[src/rtl/dequant_block_writer_pkg.sv]
// Shared types, frame geometry and dequantisation shift tables for the pre-IDCT block writer.
package dequant_block_writer_pkg;

  typedef enum logic [1:0] {S_DQ_IDLE, S_DQ_ACTIVE, S_DQ_FLUSH} Dequant_state_type;
  typedef enum logic [1:0] {SegY, SegU, SegV} seg_e;

  localparam logic [17:0] PRE_IDCT_Y_BASE = 18'd76800;
  localparam logic [17:0] PRE_IDCT_U_BASE = 18'd153600;
  localparam logic [17:0] PRE_IDCT_V_BASE = 18'd192000;
  localparam logic [17:0] Y_STRIDE        = 18'd320;
  localparam logic [17:0] UV_STRIDE       = 18'd160;
  localparam int unsigned Y_BLOCK_COLS    = 40;
  localparam int unsigned UV_BLOCK_COLS   = 20;
  localparam int unsigned BLOCK_ROWS      = 30;

  // Shift per diagonal d = r + c, entry 0 in the least significant 3 bits.
  localparam logic [44:0] Q0_SHIFT = {3'd6, 3'd6, 3'd6, 3'd6, 3'd6, 3'd6, 3'd6, 3'd6,
                                      3'd6, 3'd5, 3'd5, 3'd4, 3'd3, 3'd2, 3'd3};
  localparam logic [44:0] Q1_SHIFT = {3'd5, 3'd5, 3'd5, 3'd5, 3'd5, 3'd5, 3'd5, 3'd4,
                                      3'd4, 3'd3, 3'd3, 3'd2, 3'd1, 3'd1, 3'd3};

  function automatic logic [2:0] dq_shift(input logic q_sel, input logic [3:0] diag);
    logic [44:0] tbl;
    tbl = q_sel ? Q1_SHIFT : Q0_SHIFT;
    return tbl[int'(diag) * 3 +: 3];
  endfunction

  function automatic logic [17:0] seg_base(input seg_e seg);
    case (seg)
      SegY:    return PRE_IDCT_Y_BASE;
      SegU:    return PRE_IDCT_U_BASE;
      default: return PRE_IDCT_V_BASE;
    endcase
  endfunction

  function automatic logic [17:0] seg_stride(input seg_e seg);
    return (seg == SegY) ? Y_STRIDE : UV_STRIDE;
  endfunction

  function automatic logic [5:0] seg_cols(input seg_e seg);
    return (seg == SegY) ? 6'(Y_BLOCK_COLS) : 6'(UV_BLOCK_COLS);
  endfunction

endpackage

[src/rtl/zigzag_lut.sv]
// JPEG zigzag scan index to (row, col) position inside an 8x8 block.
module zigzag_lut (
  input  logic [5:0] idx_i,
  output logic [2:0] row_o,
  output logic [2:0] col_o
);

  // Row-major position {row, col} of each zigzag index.
  localparam logic [5:0] ZzPos [64] = '{
    6'd0,  6'd1,  6'd8,  6'd16, 6'd9,  6'd2,  6'd3,  6'd10,
    6'd17, 6'd24, 6'd32, 6'd25, 6'd18, 6'd11, 6'd4,  6'd5,
    6'd12, 6'd19, 6'd26, 6'd33, 6'd40, 6'd48, 6'd41, 6'd34,
    6'd27, 6'd20, 6'd13, 6'd6,  6'd7,  6'd14, 6'd21, 6'd28,
    6'd35, 6'd42, 6'd49, 6'd56, 6'd57, 6'd50, 6'd43, 6'd36,
    6'd29, 6'd22, 6'd15, 6'd23, 6'd30, 6'd37, 6'd44, 6'd51,
    6'd58, 6'd59, 6'd52, 6'd45, 6'd38, 6'd31, 6'd39, 6'd46,
    6'd53, 6'd60, 6'd61, 6'd54, 6'd47, 6'd55, 6'd62, 6'd63
  };

  assign {row_o, col_o} = ZzPos[idx_i];

endmodule

[src/rtl/dequant_block_writer.sv]
// Dequantises a zigzag coefficient stream and writes it row-major into the pre-IDCT SRAM region.
module dequant_block_writer
  import dequant_block_writer_pkg::*;
#(
  parameter int unsigned BlockRows = BLOCK_ROWS
) (
  input  logic        clk_i,
  input  logic        rst_ni,
  input  logic        start_i,
  input  logic        q_sel_i,
  input  logic        in_valid_i,
  output logic        in_ready_o,
  input  logic [15:0] in_coeff_i,
  output logic [17:0] sram_address_o,
  output logic [15:0] sram_write_data_o,
  output logic        sram_we_n_o,
  output logic        stripe_done_o,
  output logic        done_o
);

  Dequant_state_type state_q, state_d;
  seg_e        seg_q, seg_d;
  logic [5:0]  zz_q, zz_d;
  logic [5:0]  bx_q, bx_d;
  logic [4:0]  by_q, by_d;
  logic [17:0] row_base_q, row_base_d;
  logic [17:0] col_base_q, col_base_d;
  logic        q_sel_q, q_sel_d;

  logic        s1_valid_q, s1_uv_q, s1_row_end_q, s1_final_q;
  logic [15:0] s1_coeff_q;
  logic [2:0]  s1_r_q, s1_c_q, s1_shift_q;
  logic [17:0] s1_base_q;

  logic [17:0] addr_q;
  logic [15:0] data_q;
  logic        we_n_q, s2_row_end_q, s2_final_q, stripe_q, done_q;

  logic [2:0]  zz_row, zz_col;
  logic [3:0]  diag;
  logic        xfer, blk_end, last_bx, last_by, row_end, frame_end;
  logic [17:0] r_wide, row_off, addr_d;
  logic signed [21:0] wide;
  logic [15:0] sat;

  zigzag_lut u_zigzag_lut (
    .idx_i (zz_q),
    .row_o (zz_row),
    .col_o (zz_col)
  );

  assign in_ready_o = (state_q == S_DQ_ACTIVE);
  assign xfer       = in_valid_i & in_ready_o;
  assign diag       = {1'b0, zz_row} + {1'b0, zz_col};
  assign blk_end    = (zz_q == 6'd63);
  assign last_bx    = (bx_q == seg_cols(seg_q) - 6'd1);
  assign last_by    = (by_q == 5'(BlockRows - 1));
  assign row_end    = blk_end & last_bx;
  assign frame_end  = row_end & last_by & (seg_q == SegV);

  always_comb begin
    state_d    = state_q;
    seg_d      = seg_q;
    zz_d       = zz_q;
    bx_d       = bx_q;
    by_d       = by_q;
    row_base_d = row_base_q;
    col_base_d = col_base_q;
    q_sel_d    = q_sel_q;
    unique case (state_q)
      S_DQ_IDLE: begin
        if (start_i) begin
          state_d    = S_DQ_ACTIVE;
          seg_d      = SegY;
          zz_d       = '0;
          bx_d       = '0;
          by_d       = '0;
          row_base_d = PRE_IDCT_Y_BASE;
          col_base_d = '0;
          q_sel_d    = q_sel_i;
        end
      end
      S_DQ_ACTIVE: begin
        if (xfer) begin
          zz_d = zz_q + 6'd1;
          if (blk_end) begin
            if (last_bx) begin
              bx_d       = '0;
              col_base_d = '0;
              if (last_by) begin
                by_d       = '0;
                seg_d      = (seg_q == SegY) ? SegU : SegV;
                row_base_d = seg_base(seg_d);
              end else begin
                by_d       = by_q + 5'd1;
                row_base_d = row_base_q + (seg_stride(seg_q) << 3);
              end
            end else begin
              bx_d       = bx_q + 6'd1;
              col_base_d = col_base_q + 18'd8;
            end
          end
          if (frame_end) state_d = S_DQ_FLUSH;
        end
      end
      S_DQ_FLUSH: state_d = S_DQ_IDLE;
      default:    state_d = S_DQ_IDLE;
    endcase
  end

  always_ff @(posedge clk_i or negedge rst_ni) begin
    if (!rst_ni) begin
      state_q    <= S_DQ_IDLE;
      seg_q      <= SegY;
      zz_q       <= '0;
      bx_q       <= '0;
      by_q       <= '0;
      row_base_q <= '0;
      col_base_q <= '0;
      q_sel_q    <= 1'b0;
    end else begin
      state_q    <= state_d;
      seg_q      <= seg_d;
      zz_q       <= zz_d;
      bx_q       <= bx_d;
      by_q       <= by_d;
      row_base_q <= row_base_d;
      col_base_q <= col_base_d;
      q_sel_q    <= q_sel_d;
    end
  end

  // Row offset r*320 or r*160 built from shifts.
  assign r_wide  = 18'(s1_r_q);
  assign row_off = s1_uv_q ? (r_wide << 7) + (r_wide << 5) : (r_wide << 8) + (r_wide << 6);
  assign addr_d  = s1_base_q + row_off + 18'(s1_c_q);

  assign wide = $signed({{6{s1_coeff_q[15]}}, s1_coeff_q}) <<< s1_shift_q;
  always_comb begin
    sat = wide[15:0];
    if (wide > 22'sd32767)       sat = 16'h7FFF;
    else if (wide < -22'sd32768) sat = 16'h8000;
  end

  always_ff @(posedge clk_i or negedge rst_ni) begin
    if (!rst_ni) begin
      s1_valid_q   <= 1'b0;
      s1_coeff_q   <= '0;
      s1_r_q       <= '0;
      s1_c_q       <= '0;
      s1_shift_q   <= '0;
      s1_base_q    <= '0;
      s1_uv_q      <= 1'b0;
      s1_row_end_q <= 1'b0;
      s1_final_q   <= 1'b0;
      addr_q       <= '0;
      data_q       <= '0;
      we_n_q       <= 1'b1;
      s2_row_end_q <= 1'b0;
      s2_final_q   <= 1'b0;
      stripe_q     <= 1'b0;
      done_q       <= 1'b0;
    end else begin
      s1_valid_q <= xfer;
      if (xfer) begin
        s1_coeff_q   <= in_coeff_i;
        s1_r_q       <= zz_row;
        s1_c_q       <= zz_col;
        s1_shift_q   <= dq_shift(q_sel_q, diag);
        s1_base_q    <= row_base_q + col_base_q;
        s1_uv_q      <= (seg_q != SegY);
        s1_row_end_q <= row_end;
        s1_final_q   <= frame_end;
      end
      we_n_q <= ~s1_valid_q;
      if (s1_valid_q) begin
        addr_q <= addr_d;
        data_q <= sat;
      end
      s2_row_end_q <= s1_valid_q & s1_row_end_q;
      s2_final_q   <= s1_valid_q & s1_final_q;
      stripe_q     <= s2_row_end_q;
      done_q       <= s2_final_q;
    end
  end

  assign sram_address_o    = addr_q;
  assign sram_write_data_o = data_q;
  assign sram_we_n_o       = we_n_q;
  assign stripe_done_o     = stripe_q;
  assign done_o            = done_q;

endmodule

[config.mk]
export PLATFORM = asap7
export DESIGN_NAME = dequant_block_writer
export DESIGN_NICKNAME = d
export VERILOG_FILES = /design/src/rtl/dequant_block_writer_pkg.sv /design/src/rtl/zigzag_lut.sv /design/src/rtl/dequant_block_writer.sv
export SDC_FILE = /design/constraint.sdc
export NUM_CORES = 1
export LEC_CHECK = 0
export BUFFER_PORTS_ARGS = -buffer_cell BUFx2_ASAP7_75t_R
export CORE_MARGIN = 3
export CORE_UTILIZATION = 50
export CORNER = WC
export DETAILED_ROUTE_END_ITERATION = 7
export PLACE_DENSITY_LB_ADDON = 0.3
export SETUP_SLACK_MARGIN = 10.0
export SYNTH_ARGS = -nofsm -noshare
export SYNTH_HDL_FRONTEND = slang
export SYNTH_SLANG_ARGS = --single-unit
[constraint.sdc]
# times in ps, capacitances in fF
create_clock -name clk_i -period 1380 [get_ports clk_i]
set_input_delay 276 -clock clk_i [delete_from_list [all_inputs] [get_ports clk_i]]
set_output_delay 276 -clock clk_i [all_outputs]
set_load 1 [all_outputs]
== Word-level counts from Yosys, hierarchy flattened ==
Memories as Yosys holds them, arrays and structs flattened.
Cells that the tools add are included.
Storage, ports and cells
  register bits: 144
  memory bits (read-only): 384
  input bits: 21
  output and inout bits: 38
  logic and storage cells: 118
  memories: 1
Operators by class
  add/sub/neg operators: 12
  $mul: 1
  magnitude comparators: 3
  equality and inequality tests: 12
  shift-type cells: 2
  multiplexer cells: 44
  bitwise operators: 8
  reductions and logical operators: 11
Memory list
  (no name shown): depth 64, width 6, read ports 1, clocked after memory_dff 0, write ports 0, RTL line zigzag_lut.sv:20  | assign {row_o, col_o} = ZzPos[idx_i];
Operators with widths (count)
  $mux 18: 9
  $pmux 18 s2: 3
  $mux 6: 8
  $shiftx 45x7->3: 1
  $mux 44: 1
  $add 18x12->18: 2
  $mux 16: 2
  $mux 5: 5
  $pmux 6 s2: 2
  $gt 22x16->1 const B: 1
  $lt 22x16->1 const B: 1
  $sshl 16x3->22: 1
  $add 18x18->18: 1
  $add 18x3->18: 1
  $add 18x4->18 const B: 1
  $mux 2: 9
  $add 11x9->12: 1
  $add 6x1->6 const B: 2
  $mux 12: 1
  $add 10x8->11: 1
  $ne 2x1->1 const B: 5
  $pmux 5 s2: 1
  $mux 9: 1
  $pmux 2 s2: 2
  21 further kinds: 31

== Logic depth before layout (Yosys ltp) ==
Gate-level depths: netlist of the first run.
  depth in word-level cells: 10
  mapped depth: 17
  mapped depth without buffers: 16

== By module ==
From an unflattened synthesis of the first run, not the netlist that was laid out.
Unflattened totals
  cells, all modules: 988
  area total of the unflattened synthesis: 129.441 um^2
By module, submodules not included
  dequant_block_writer: instances 1, cells an instance 880, area an instance 118.594 um^2, sequential area each 49.280 um^2
  zigzag_lut: instances 1, cells an instance 108, area an instance 10.848 um^2, sequential area each 0.000 um^2

== Worst setup path before layout of the first run ==
Ideal clock, no wire load.
  path kind: register to register
  start point: reg zz_q[2]
  end point: reg s1_shift_q[1]
  setup time: 36.7 ps
  arrival: 770.0 ps
  required time: 1343.3 ps
  path slack: 573.3 ps
  cell stages (with the launch flop): 18
  period minus slack after synthesis: 806.7 ps
  cells stage by stage: DFFASRHQNx1 -> BUFx3 -> INVx1 -> AND2x2 -> OAI21x1 -> OA211x2 -> OA33x2 -> INVx1 -> AO21x1 -> FAx1 -> INVx1 -> FAx1 -> INVx1 -> AND2x2 -> AND3x1 -> OR3x1 -> OA21x2 -> AOI21x1
On the way
  word-level cells in the longest chain between the ends: 7
RTL lines
  from (decl): RTL line dequant_block_writer.sv:23  | logic [5:0] zz_q, zz_d;
  from (signal assigned): RTL line dequant_block_writer.sv:124  | zz_q <= zz_d;
  $not 6->7 (not written as such): RTL line zigzag_lut.sv:20
  $mem_v2 64x6
  $mux 6 (not written as such) (2 in a row): RTL line zigzag_lut.sv:20
  net u_zigzag_lut.col_o[1]: RTL line zigzag_lut.sv:5  | output logic [2:0] col_o
  $add 3x3->4: RTL line dequant_block_writer.sv:54  | assign diag = {1'b0, zz_row} + {1'b0, zz_col};
  $mul 4x2->6: RTL line dequant_block_writer_pkg.sv:25  | return tbl[int'(diag) * 3 +: 3];
  $shiftx 45x7->3: RTL line dequant_block_writer_pkg.sv:25
  to (signal assigned): RTL line dequant_block_writer.sv:169  | s1_shift_q <= dq_shift(q_sel_q, diag);
  to (decl): RTL line dequant_block_writer.sv:32  | logic [2:0] s1_r_q, s1_c_q, s1_shift_q;
The timed path passes the listed nets, and every way through them passes these cells. The select of a mux whose other input is x is not followed.
A chain may end at the register's enable or synchronous reset.

== Worst setup path after layout of the first run ==
  start point: reg zz_q[3]
  end point: reg s1_shift_q[0]
On the way
  word-level cells in the longest chain between the ends: 7
RTL lines (RTL line)
  $not 6->7 (not written as such): zigzag_lut.sv:20
  $mem_v2 64x6
  $mux 6 (not written as such) (2 in a row): zigzag_lut.sv:20
  $add 3x3->4: dequant_block_writer.sv:54
  $mul 4x2->6: dequant_block_writer_pkg.sv:25
  $shiftx 45x7->3: dequant_block_writer_pkg.sv:25
No other way between the ends. The select of a mux whose other input is x is not followed.

==> metrics.cfg, run 1 <==
[run_status]
status=completed

[floorplanning]
rows=57
fp.dieArea_um2=474
fp.dieW_um=21.8
floorplan.core_area_um2=242
ios=59
die_y_um=21.8
initial_core_util_pct=51.5

[place]
preCtsSetupSlack_ps=366
hpwl_um=1720
place.gp.congestion=0.565
io_buffer_count=58

[critical_path]
startpoint_type=flop
reg2reg_to=s1_shift_q[0]
cp.required_ps=1470
path_buf_inv=3
slowest_stage=DFFASRHQNx1
worstSetupEndpoint=s1_shift_q[0]
startpoint=zz_q[3]
cp.arrival_ps=1123
cp.depth=14
worstSetupEndpointType=flop
path_cells=INVx1 > AND2x2 > AO21x1 > OR3x1 > OR4x1 > AND2x2 > FAx1 > INVx1 > FAx1 > INVx1 > AND2x2 > AO21x1 > AO221x1 > OA21x2
reg2reg_slack_ps=347
critical_path.max_fanout=21
cp_top_family=simple AND/OR/NAND/NOR gates
path_class=flop to flop
ff2ff_path_depth=14
cpPeakStageDelay_ps=188
rr_startpoint=zz_q[3]

[synth]
synthTopCellsByArea=DFFASRHQNx1 (40%), AO21x1 (8.3%), OA21x2 (5.3%)
ys.flop_type=DFFASRHQNx1
syn_inst=942
ys_seq_elements=130
postSynthAreaPerCell_um2=0.132
synth_simple_gate_area_share_pct=19.6
synth_xor_area_share_pct=5.28
yosysTopAreaCell=DFFASRHQNx1
synth_compound_area_share_pct=25.8
yosysSeqAreaShare_pct=39.6
syn-cell-area_um2=125
async_flop_share_pct=100
yosysUniqueCellTypes=39
synth_top_area_share_pct=39.6
synthAdderAreaFrac_pct=1.55
ys_warn_count=1
synth_comb_area_leader=compound AO/OA/AOI/OAI gates

[finish]
syn2layout_area_growth_pct=11.5
antennaDiodeCount=0
fill_cells=1303
final_nets=1116
seq_area_um2=49.3
layout-drive-gt1-share_pct=32.2
multi_input_area_um2=65.1
final_cell_mix=DFFASRHQNx1 (130), TIEHIx1 (130), AO21x1 (118)

[power_and_ir_drop]
ir_drop_mv=1.38
total_power_uw=492
p_per_area_nw_per_um2=3540
cellLeakagePower_nw=1330

[clock_network]
cts.htree.levels=4
cts_buffer_depth=2
clock_latency_ps=124
cts_tree=built
post_cts_resized=0
cts_hold_buf=0
cts_setup_buffers=0
cts_made_buffers=17
clock_tree.root_cell=BUFx4
path_clk_slew_ps=23
clock-sinks=130

[detailed_routing]
dr.pass1.iters=4
drtAntennaViolNets=0
drt-initial-drc-count=294
routedWlPerCell_um=1.94
drc_errors=0
routed_wl_um=2360
viasPerCell=7.20
vias=8774

[sta]
max_slew_margin_pct=21.6
final.setup.worst_slack_ps=347
max_slew.worst_pin.slew_ps=251
setup_tns_ps=0
fin_crit_ps=1033
clock.fmax_ghz=0.968
post-route-period-util_pct=74.8
setup_viol=0
worst_clock_skew_ps=8.44
rsz0062_at_grt=false
final_hold_viol_count=0
drv_slew=0

[flow_run]
maxCapViolCount=0

[global_route]
grt_pass1_vias=7699
grt_max_degree=71
gr-total-overflow=0
grt_pass1_wl_um=3850
grtUsageTotal_pct=5.95

[hold_path]
hp-class=flop to flop

layer usage:
metal	track usage (%)	routed length [um]	part of all wire [%]	vias to the layer above
M7	0	0	0	-
M3	10.9	1110	47	458
M2	14.9	978	41	4899
M6	0	0	0	0
M1	-	-	-	3356
M5	1.62	61	2.6	0
M4	1.55	210	8.9	61
cell usage after synthesis, drive strengths merged (2+ instances only):
cell type  count
MAJ           10
BUF           67
AND3          31
AO211          2
AND4           8
AO221          4
DFFASRHQN    130
XOR2          17
OAI21         25
AO21         118
NOR3           2
AND2          59
AOI21         10
OR3           37
FA             3
OA21          65
OR2           28
OA22          12
OA211         29
AO22           4
OR4           15
NAND2         51
OAI22          2
NOR2          38
AOI211         2
XNOR2         24
INV          119
OR5            2
AO31           3
OA31           2
AO32          17
worst register-to-register path, delay by kind of cell (launching register included):
kind	cells	stage delay, ps
simple gates	5	283
buf+inv	3	209
compound gates	4	130
fa+ha+maj	2	190
flops	1	188
where the power goes:
| group | leakage (nW) | internal (mW) | switching [mW] |
|---|---|---|---|
| sequential | 304 | 0.115 | 0.0293 |
| combinational | 928 | 0.142 | 0.116 |
| clock | 100 | 0.0519 | 0.0367 |
worst min path at each step:
stage                         end  slack, ps  cells past startpoint    startpoint
floorplan                  done_o         67                      1    s2_final_q
global placement    stripe_done_o         68                      1  s2_row_end_q
detailed placement  stripe_done_o         68                      1  s2_row_end_q
CTS                 stripe_done_o         61                      1  s2_row_end_q
global route        stripe_done_o         63                      1  s2_row_end_q
finish              stripe_done_o         59                      1  s2_row_end_q
per-stage QoR:
stage / instances / util [%] / hold slack (ps) / area (um^2)
5_1_grt: 1219 / 57.4 / 63.0 / 139
3_3_place_gp: 1187 / 55.3 / 68.3 / 134
3_5_place_dp: 1187 / 55.3 / 68.2 / 134
6_report: 1219 / 57.4 / 59.4 / 139
2_1_floorplan: 1071 / - / 67.2 / 130
4_1_cts: 1219 / 57.4 / 60.8 / 139
cell families after synthesis:
family	Yosys count
AOI/OAI and AO/OA	299
xor gates and xnor gates	41
adders and majority gates	13
buffers and inverters	186
DFF	130
other	1
and+or+nand+nor	272
sequential cells by signal, summed over array words and instances (netlist names), 2 cells and up:
| name | flops |
|---|---|
| bx_q | 6 |
| by_q | 5 |
| col_base_q | 15 |
| row_base_q | 10 |
| s1_base_q | 15 |
| s1_c_q | 3 |
| s1_coeff_q | 16 |
| s1_r_q | 3 |
| s1_shift_q | 3 |
| seg_q | 2 |
| sram_address_o | 18 |
| sram_write_data_o | 16 |
| state_q | 2 |
| zz_q | 6 |
cell type report:
class | count | share of cell area (%)
multi-input combinational | 625 | 46.9
sequential | 130 | 35.5
tie | 130 | 4.09
inverter | 119 | 3.78
timing repair buffer | 69 | 3.70
clock buffer | 22 | 3.02
tap | 114 | 2.39
clock inverter | 10 | 0.640
Note: power is estimated with default switching activity, not from simulation.
==> run 2, diff against run 1 <==
==> constraint.sdc (replaced) <==
# times in ps, capacitances in fF
create_clock -name clk_i -period 1026 [get_ports clk_i]
set_input_delay 205.2 -clock clk_i [delete_from_list [all_inputs] [get_ports clk_i]]
set_output_delay 205.2 -clock clk_i [all_outputs]
set_load 1 [all_outputs]
==> run 2 against run 1 <==
  * Combinational power is 36% higher
  * Sequential power is 33% higher
  * Sequential share of layout area is 0.11 points lower
  * Fmax is 12% higher
  * Final area is 0.31% higher
  * Utilization is 0.18 points higher
  * Wire length is 0.42% lower
  * Power is 34% higher
  * Global-route usage is 0.061 points lower
==> metrics.cfg, run 2 (synthesis results as in run 1) <==
[run_status]
status=completed

[finish]
syn2layout_area_growth_pct=11.8
final_nets=1124
largest_reg_flops=18
antennaDiodeCount=0
final_util_pct=57.6
fill_cells=1315
final_cell_mix=DFFASRHQNx1 (130), TIEHIx1 (130), AO21x1 (118)
stdcell_count=1227
layout-drive-gt1-share_pct=32.7

[global_route]
gr-total-overflow=0
grtUsageTotal_pct=5.88
grt_use_m4_pct=1.63
grt.busiest_layer=M2
grt_pass1_vias=7742
grt_max_degree=70
grt_pass1_wl_um=3820
use_m2_pct=14.5
grt_util_m3_pct=11.1

[clock_network]
cts_setup_buffers=0
clock_latency_ps=123
path_clk_slew_ps=23
cts_tree=built
clock_tree.root_cell=BUFx4
cts_hold_buf=0
cts_buffer_depth=2
clock-sinks=130
cts.htree.levels=4
cts_made_buffers=17
post_cts_resized=0

[flow_run]
maxCapViolCount=0

[sta]
post-route-period-util_pct=89.8
setup_tns_ps=0
rsz0062_at_grt=false
worst_clock_skew_ps=8.20
final_hold_viol_count=0
drv_slew=0
fin_crit_ps=921
setup_viol=0
clock.fmax_ghz=1.09
max_slew.worst_pin.slew_ps=236
max_slew_margin_pct=26.4
final.setup.worst_slack_ps=105

[detailed_routing]
drt-initial-drc-count=271
viasPerCell=7.07
routedWlPerCell_um=1.91
dr.pass1.iters=4
routed_wl_um=2350
vias=8679
drc_errors=0
drtAntennaViolNets=0

[critical_path]
path_buf_inv=3
path_cells=INVx1 > AND2x2 > OR3x1 > AO21x1 > AO222x2 > AO21x1 > FAx1 > INVx1 > FAx1 > INVx1 > AND2x2 > AO21x1 > AO221x1 > OA21x2
critical_path.max_fanout=11
cp_top_family=compound AO/OA/AOI/OAI gates
slowest_stage=FAx1
worstSetupEndpointType=flop
cpPeakStageDelay_ps=154
cp.arrival_ps=1010
ff2ff_path_depth=14
startpoint_type=flop
cp.required_ps=1115
cp.depth=14
path_class=flop to flop

[place]
io_buffer_count=58
preCtsSetupSlack_ps=115
hpwl_um=1740
place.gp.congestion=0.557
place_inst=1195

[power_and_ir_drop]
p_per_area_nw_per_um2=4730
ir_drop_mv=1.81
cellLeakagePower_nw=1340

[floorplanning]
ios=59
fp.dieArea_um2=474
rows=57
fp.dieW_um=21.8
floorplan.core_area_um2=242
initial_core_util_pct=51.5
die_y_um=21.8

[hold_path]
hp-class=flop to flop
holdPathStages=1

==> run 2: cell types whose count changed in the layout (fill, tap and decap cells not counted) <==
cell    change
INVx3       +1
INVx4       -3
BUFx6f      +1
BUFx5       -1
BUFx10      -1
BUFx2       +8
BUFx8       -2
INVx6       +4
INVx5       +1
==> run 2: cell type report <==
cell class / count / area (um^2) / area share (%)
Clock inverter: 13 / 1.27 / 0.911
Inverter: 119 / 5.25 / 3.77
Sequential cell: 130 / 49.3 / 35.4
Multi-Input combinational cell: 625 / 65.1 / 46.7
Timing Repair Buffer: 77 / 5.74 / 4.12
Clock buffer: 19 / 3.65 / 2.62
Tap cell: 114 / 3.32 / 2.39
Tie cell: 130 / 5.69 / 4.08
==> run 2: final timing paths <==
check,from,slack (ps),to
worst max-delay path,zz_q[5],105,s1_shift_q[0]
worst min-delay path,s2_row_end_q,61,stripe_done_o
worst max register to register,zz_q[5],105,s1_shift_q[0]
worst min register to register,s2_row_end_q,61,stripe_done_o
max in group asynchronous,rst_ni,703,sram_we_n_o
min in group asynchronous,rst_ni,109,sram_write_data_o[12]
==> run 2: power by group <==
part	switching (mW)	internal, mW	leakage (nW)
registers	0.0380	0.154	304
logic	0.158	0.192	938
clock network	0.0522	0.0635	96.3
total	0.248	0.410	1340
==> run 2: layer usage <==
metal	vias up	wire length, um
M1	3371	-
M2	4793	968
M3	454	1110
M4	57	215
M5	4	56
M6	0	0
M7	-	0
==> run 2: metrics by stage <==
stage               total power, mW  hold slack [ps]  cell area [um^2]
floorplan                     0.501             67.2               130
global placement              0.543             68.2               134
detailed placement            0.547             69.0               134
CTS                           0.663             61.8               139
global route                  0.688             64.2               139
finish                        0.659             61.5               139
==> run 3, diff against run 2 <==
--- a/config.mk
+++ b/config.mk
@@ -10,6 +10,7 @@
 export CORE_UTILIZATION = 50
 export CORNER = WC
 export DETAILED_ROUTE_END_ITERATION = 7
+export MAX_ROUTING_LAYER = M5
 export PLACE_DENSITY_LB_ADDON = 0.3
 export SETUP_SLACK_MARGIN = 10.0
 export SYNTH_ARGS = -nofsm -noshare
==> run 3 against run 2 <==
  * Flip-flop and latch count stayed put
  * Fmax is 0.48% lower
  * Clock-buffer cell count is 5 higher
  * Global-route usage is 1.8 points higher
  * Final cell count stayed put
==> metrics.cfg, run 3 (synthesis results as in run 1) <==
[sta]
setup_tns_ps=0
post-route-period-util_pct=90.2
max_slew.worst_pin.slew_ps=234
final.setup.worst_slack_ps=101
clock.fmax_ghz=1.08
worst_clock_skew_ps=8.52
drv_slew=0
max_slew_margin_pct=26.7
fin_crit_ps=925
final_hold_viol_count=0
rsz0062_at_grt=false
setup_viol=0

[critical_path]
cp.arrival_ps=1017
startpoint_type=flop
reg2reg_slack_ps=101
worstSetupEndpointType=flop
path_cells=INVx1 > AND2x2 > OR3x1 > AO21x1 > AO222x2 > AO21x1 > FAx1 > INVx1 > FAx1 > INVx1 > AND2x2 > AO21x1 > AO221x1 > OA21x2
critical_path.max_fanout=11
path_class=flop to flop
rr_startpoint=zz_q[5]
cp.required_ps=1117
reg2reg_to=s1_shift_q[0]
ff2ff_path_depth=14
cpPeakStageDelay_ps=157
slowest_stage=FAx1

[finish]
final_cell_area_um2=140
layout-drive-gt1-share_pct=32.7
antennaDiodeCount=0
final_cell_mix=DFFASRHQNx1 (130), TIEHIx1 (130), AO21x1 (118)
syn2layout_area_growth_pct=12.3
stdcell_count=1227
largest_reg_flops=18
final_nets=1124

[global_route]
grtUsageTotal_pct=7.68
grt_pass1_wl_um=3820
grt_max_degree=70
gr-total-overflow=0
grt_pass1_vias=7700

[run_status]
status=completed

[floorplanning]
ios=59
fp.dieArea_um2=474
die_y_um=21.8
rows=57
fp.dieW_um=21.8
initial_core_util_pct=51.5
floorplan.core_area_um2=242

[power_and_ir_drop]
p_per_area_nw_per_um2=4800
cellLeakagePower_nw=1350
ir_drop_mv=2.02
total_power_uw=671

[place]
io_buffer_count=58
hpwl_um=1740
place_area_um2=134
place_inst=1195
preCtsSetupSlack_ps=113
place.gp.congestion=0.620

[hold_path]
hp-class=flop to flop
worst_hold_path.endpoint=stripe_done_o
holdPathStages=1
hp-start=s2_row_end_q

[detailed_routing]
wl_m3_um=1130
drtAntennaViolNets=0
dr.pass1.iters=4
drt-m2-wl_um=970
routedWlPerCell_um=1.92
routed_wl_um=2350
vias=8723
drc_errors=0
route.m4.wl_um=193
viasPerCell=7.11
drt-initial-drc-count=280

[clock_network]
cts_made_buffers=17
clock_tree.root_cell=BUFx4
clock-sinks=130
cts.htree.levels=4
cts_hold_buf=0
cts_tree=built
cts_setup_buffers=0
path_clk_slew_ps=23
clock_latency_ps=123
post_cts_resized=0
cts_buffer_depth=2

[flow_run]
maxCapViolCount=0

## run 3: worst max-delay path by stage
stage / slack, ps / cells past startpoint / to / from
detailed placement: 113 / 14 / s1_shift_q[0] / zz_q[5]
global route: 65 / 14 / s1_shift_q[0] / zz_q[5]
finish: 101 / 14 / s1_shift_q[0] / zz_q[5]
CTS: 105 / 14 / s1_shift_q[0] / zz_q[5]
global placement: 130 / 14 / s1_shift_q[0] / zz_q[5]
floorplan: 219 / 17 / s1_shift_q[1] / zz_q[2]
## run 3: cell type report
cell class | instances | area [um^2]
clock buffer | 24 | 4.77
clock inverter | 8 | 0.729
fill | 1297 | 102
inverter | 119 | 5.25
multi-input combinational | 625 | 65.1
sequential | 130 | 49.3
tap | 114 | 3.32
tie | 130 | 5.69
timing repair buffer | 77 | 5.74
## run 3: power breakdown
part | switching (mW) | leakage, nW | internal (mW) | total (mW)
Sequential | 0.0378 | 304 | 0.154 | 0.192
Combinational | 0.158 | 938 | 0.192 | 0.351
Clock | 0.0492 | 110 | 0.0786 | 0.128
## run 3: critical path: cells and delay by family (launching register included)
kind	cells	cell delay, ps
AO/OA/AOI/OAI	6	228
adder cells (fa/ha/maj)	2	195
buffers and inverters	3	170
AND/OR/NAND/NOR	3	160
flip-flops	1	139
## run 3: per-layer routing
layer	share of wire [%]	global-route usage (%)	vias to the layer above
M6	0	-	0
M2	41	14.3	4852
M7	0	-	-
M3	48	11.3	434
M1	-	-	3371
M5	2.6	1.51	0
M4	8.2	1.62	66
## run 3: metrics by stage
step | hold slack, ps | util (%)
after CTS | 62.0 | 57.8
after global routing | 64.8 | 57.8
after floorplan | 67.2 | -
final | 61.1 | 57.8
after detailed placement | 68.5 | 55.6
after global placement | 68.2 | 55.6
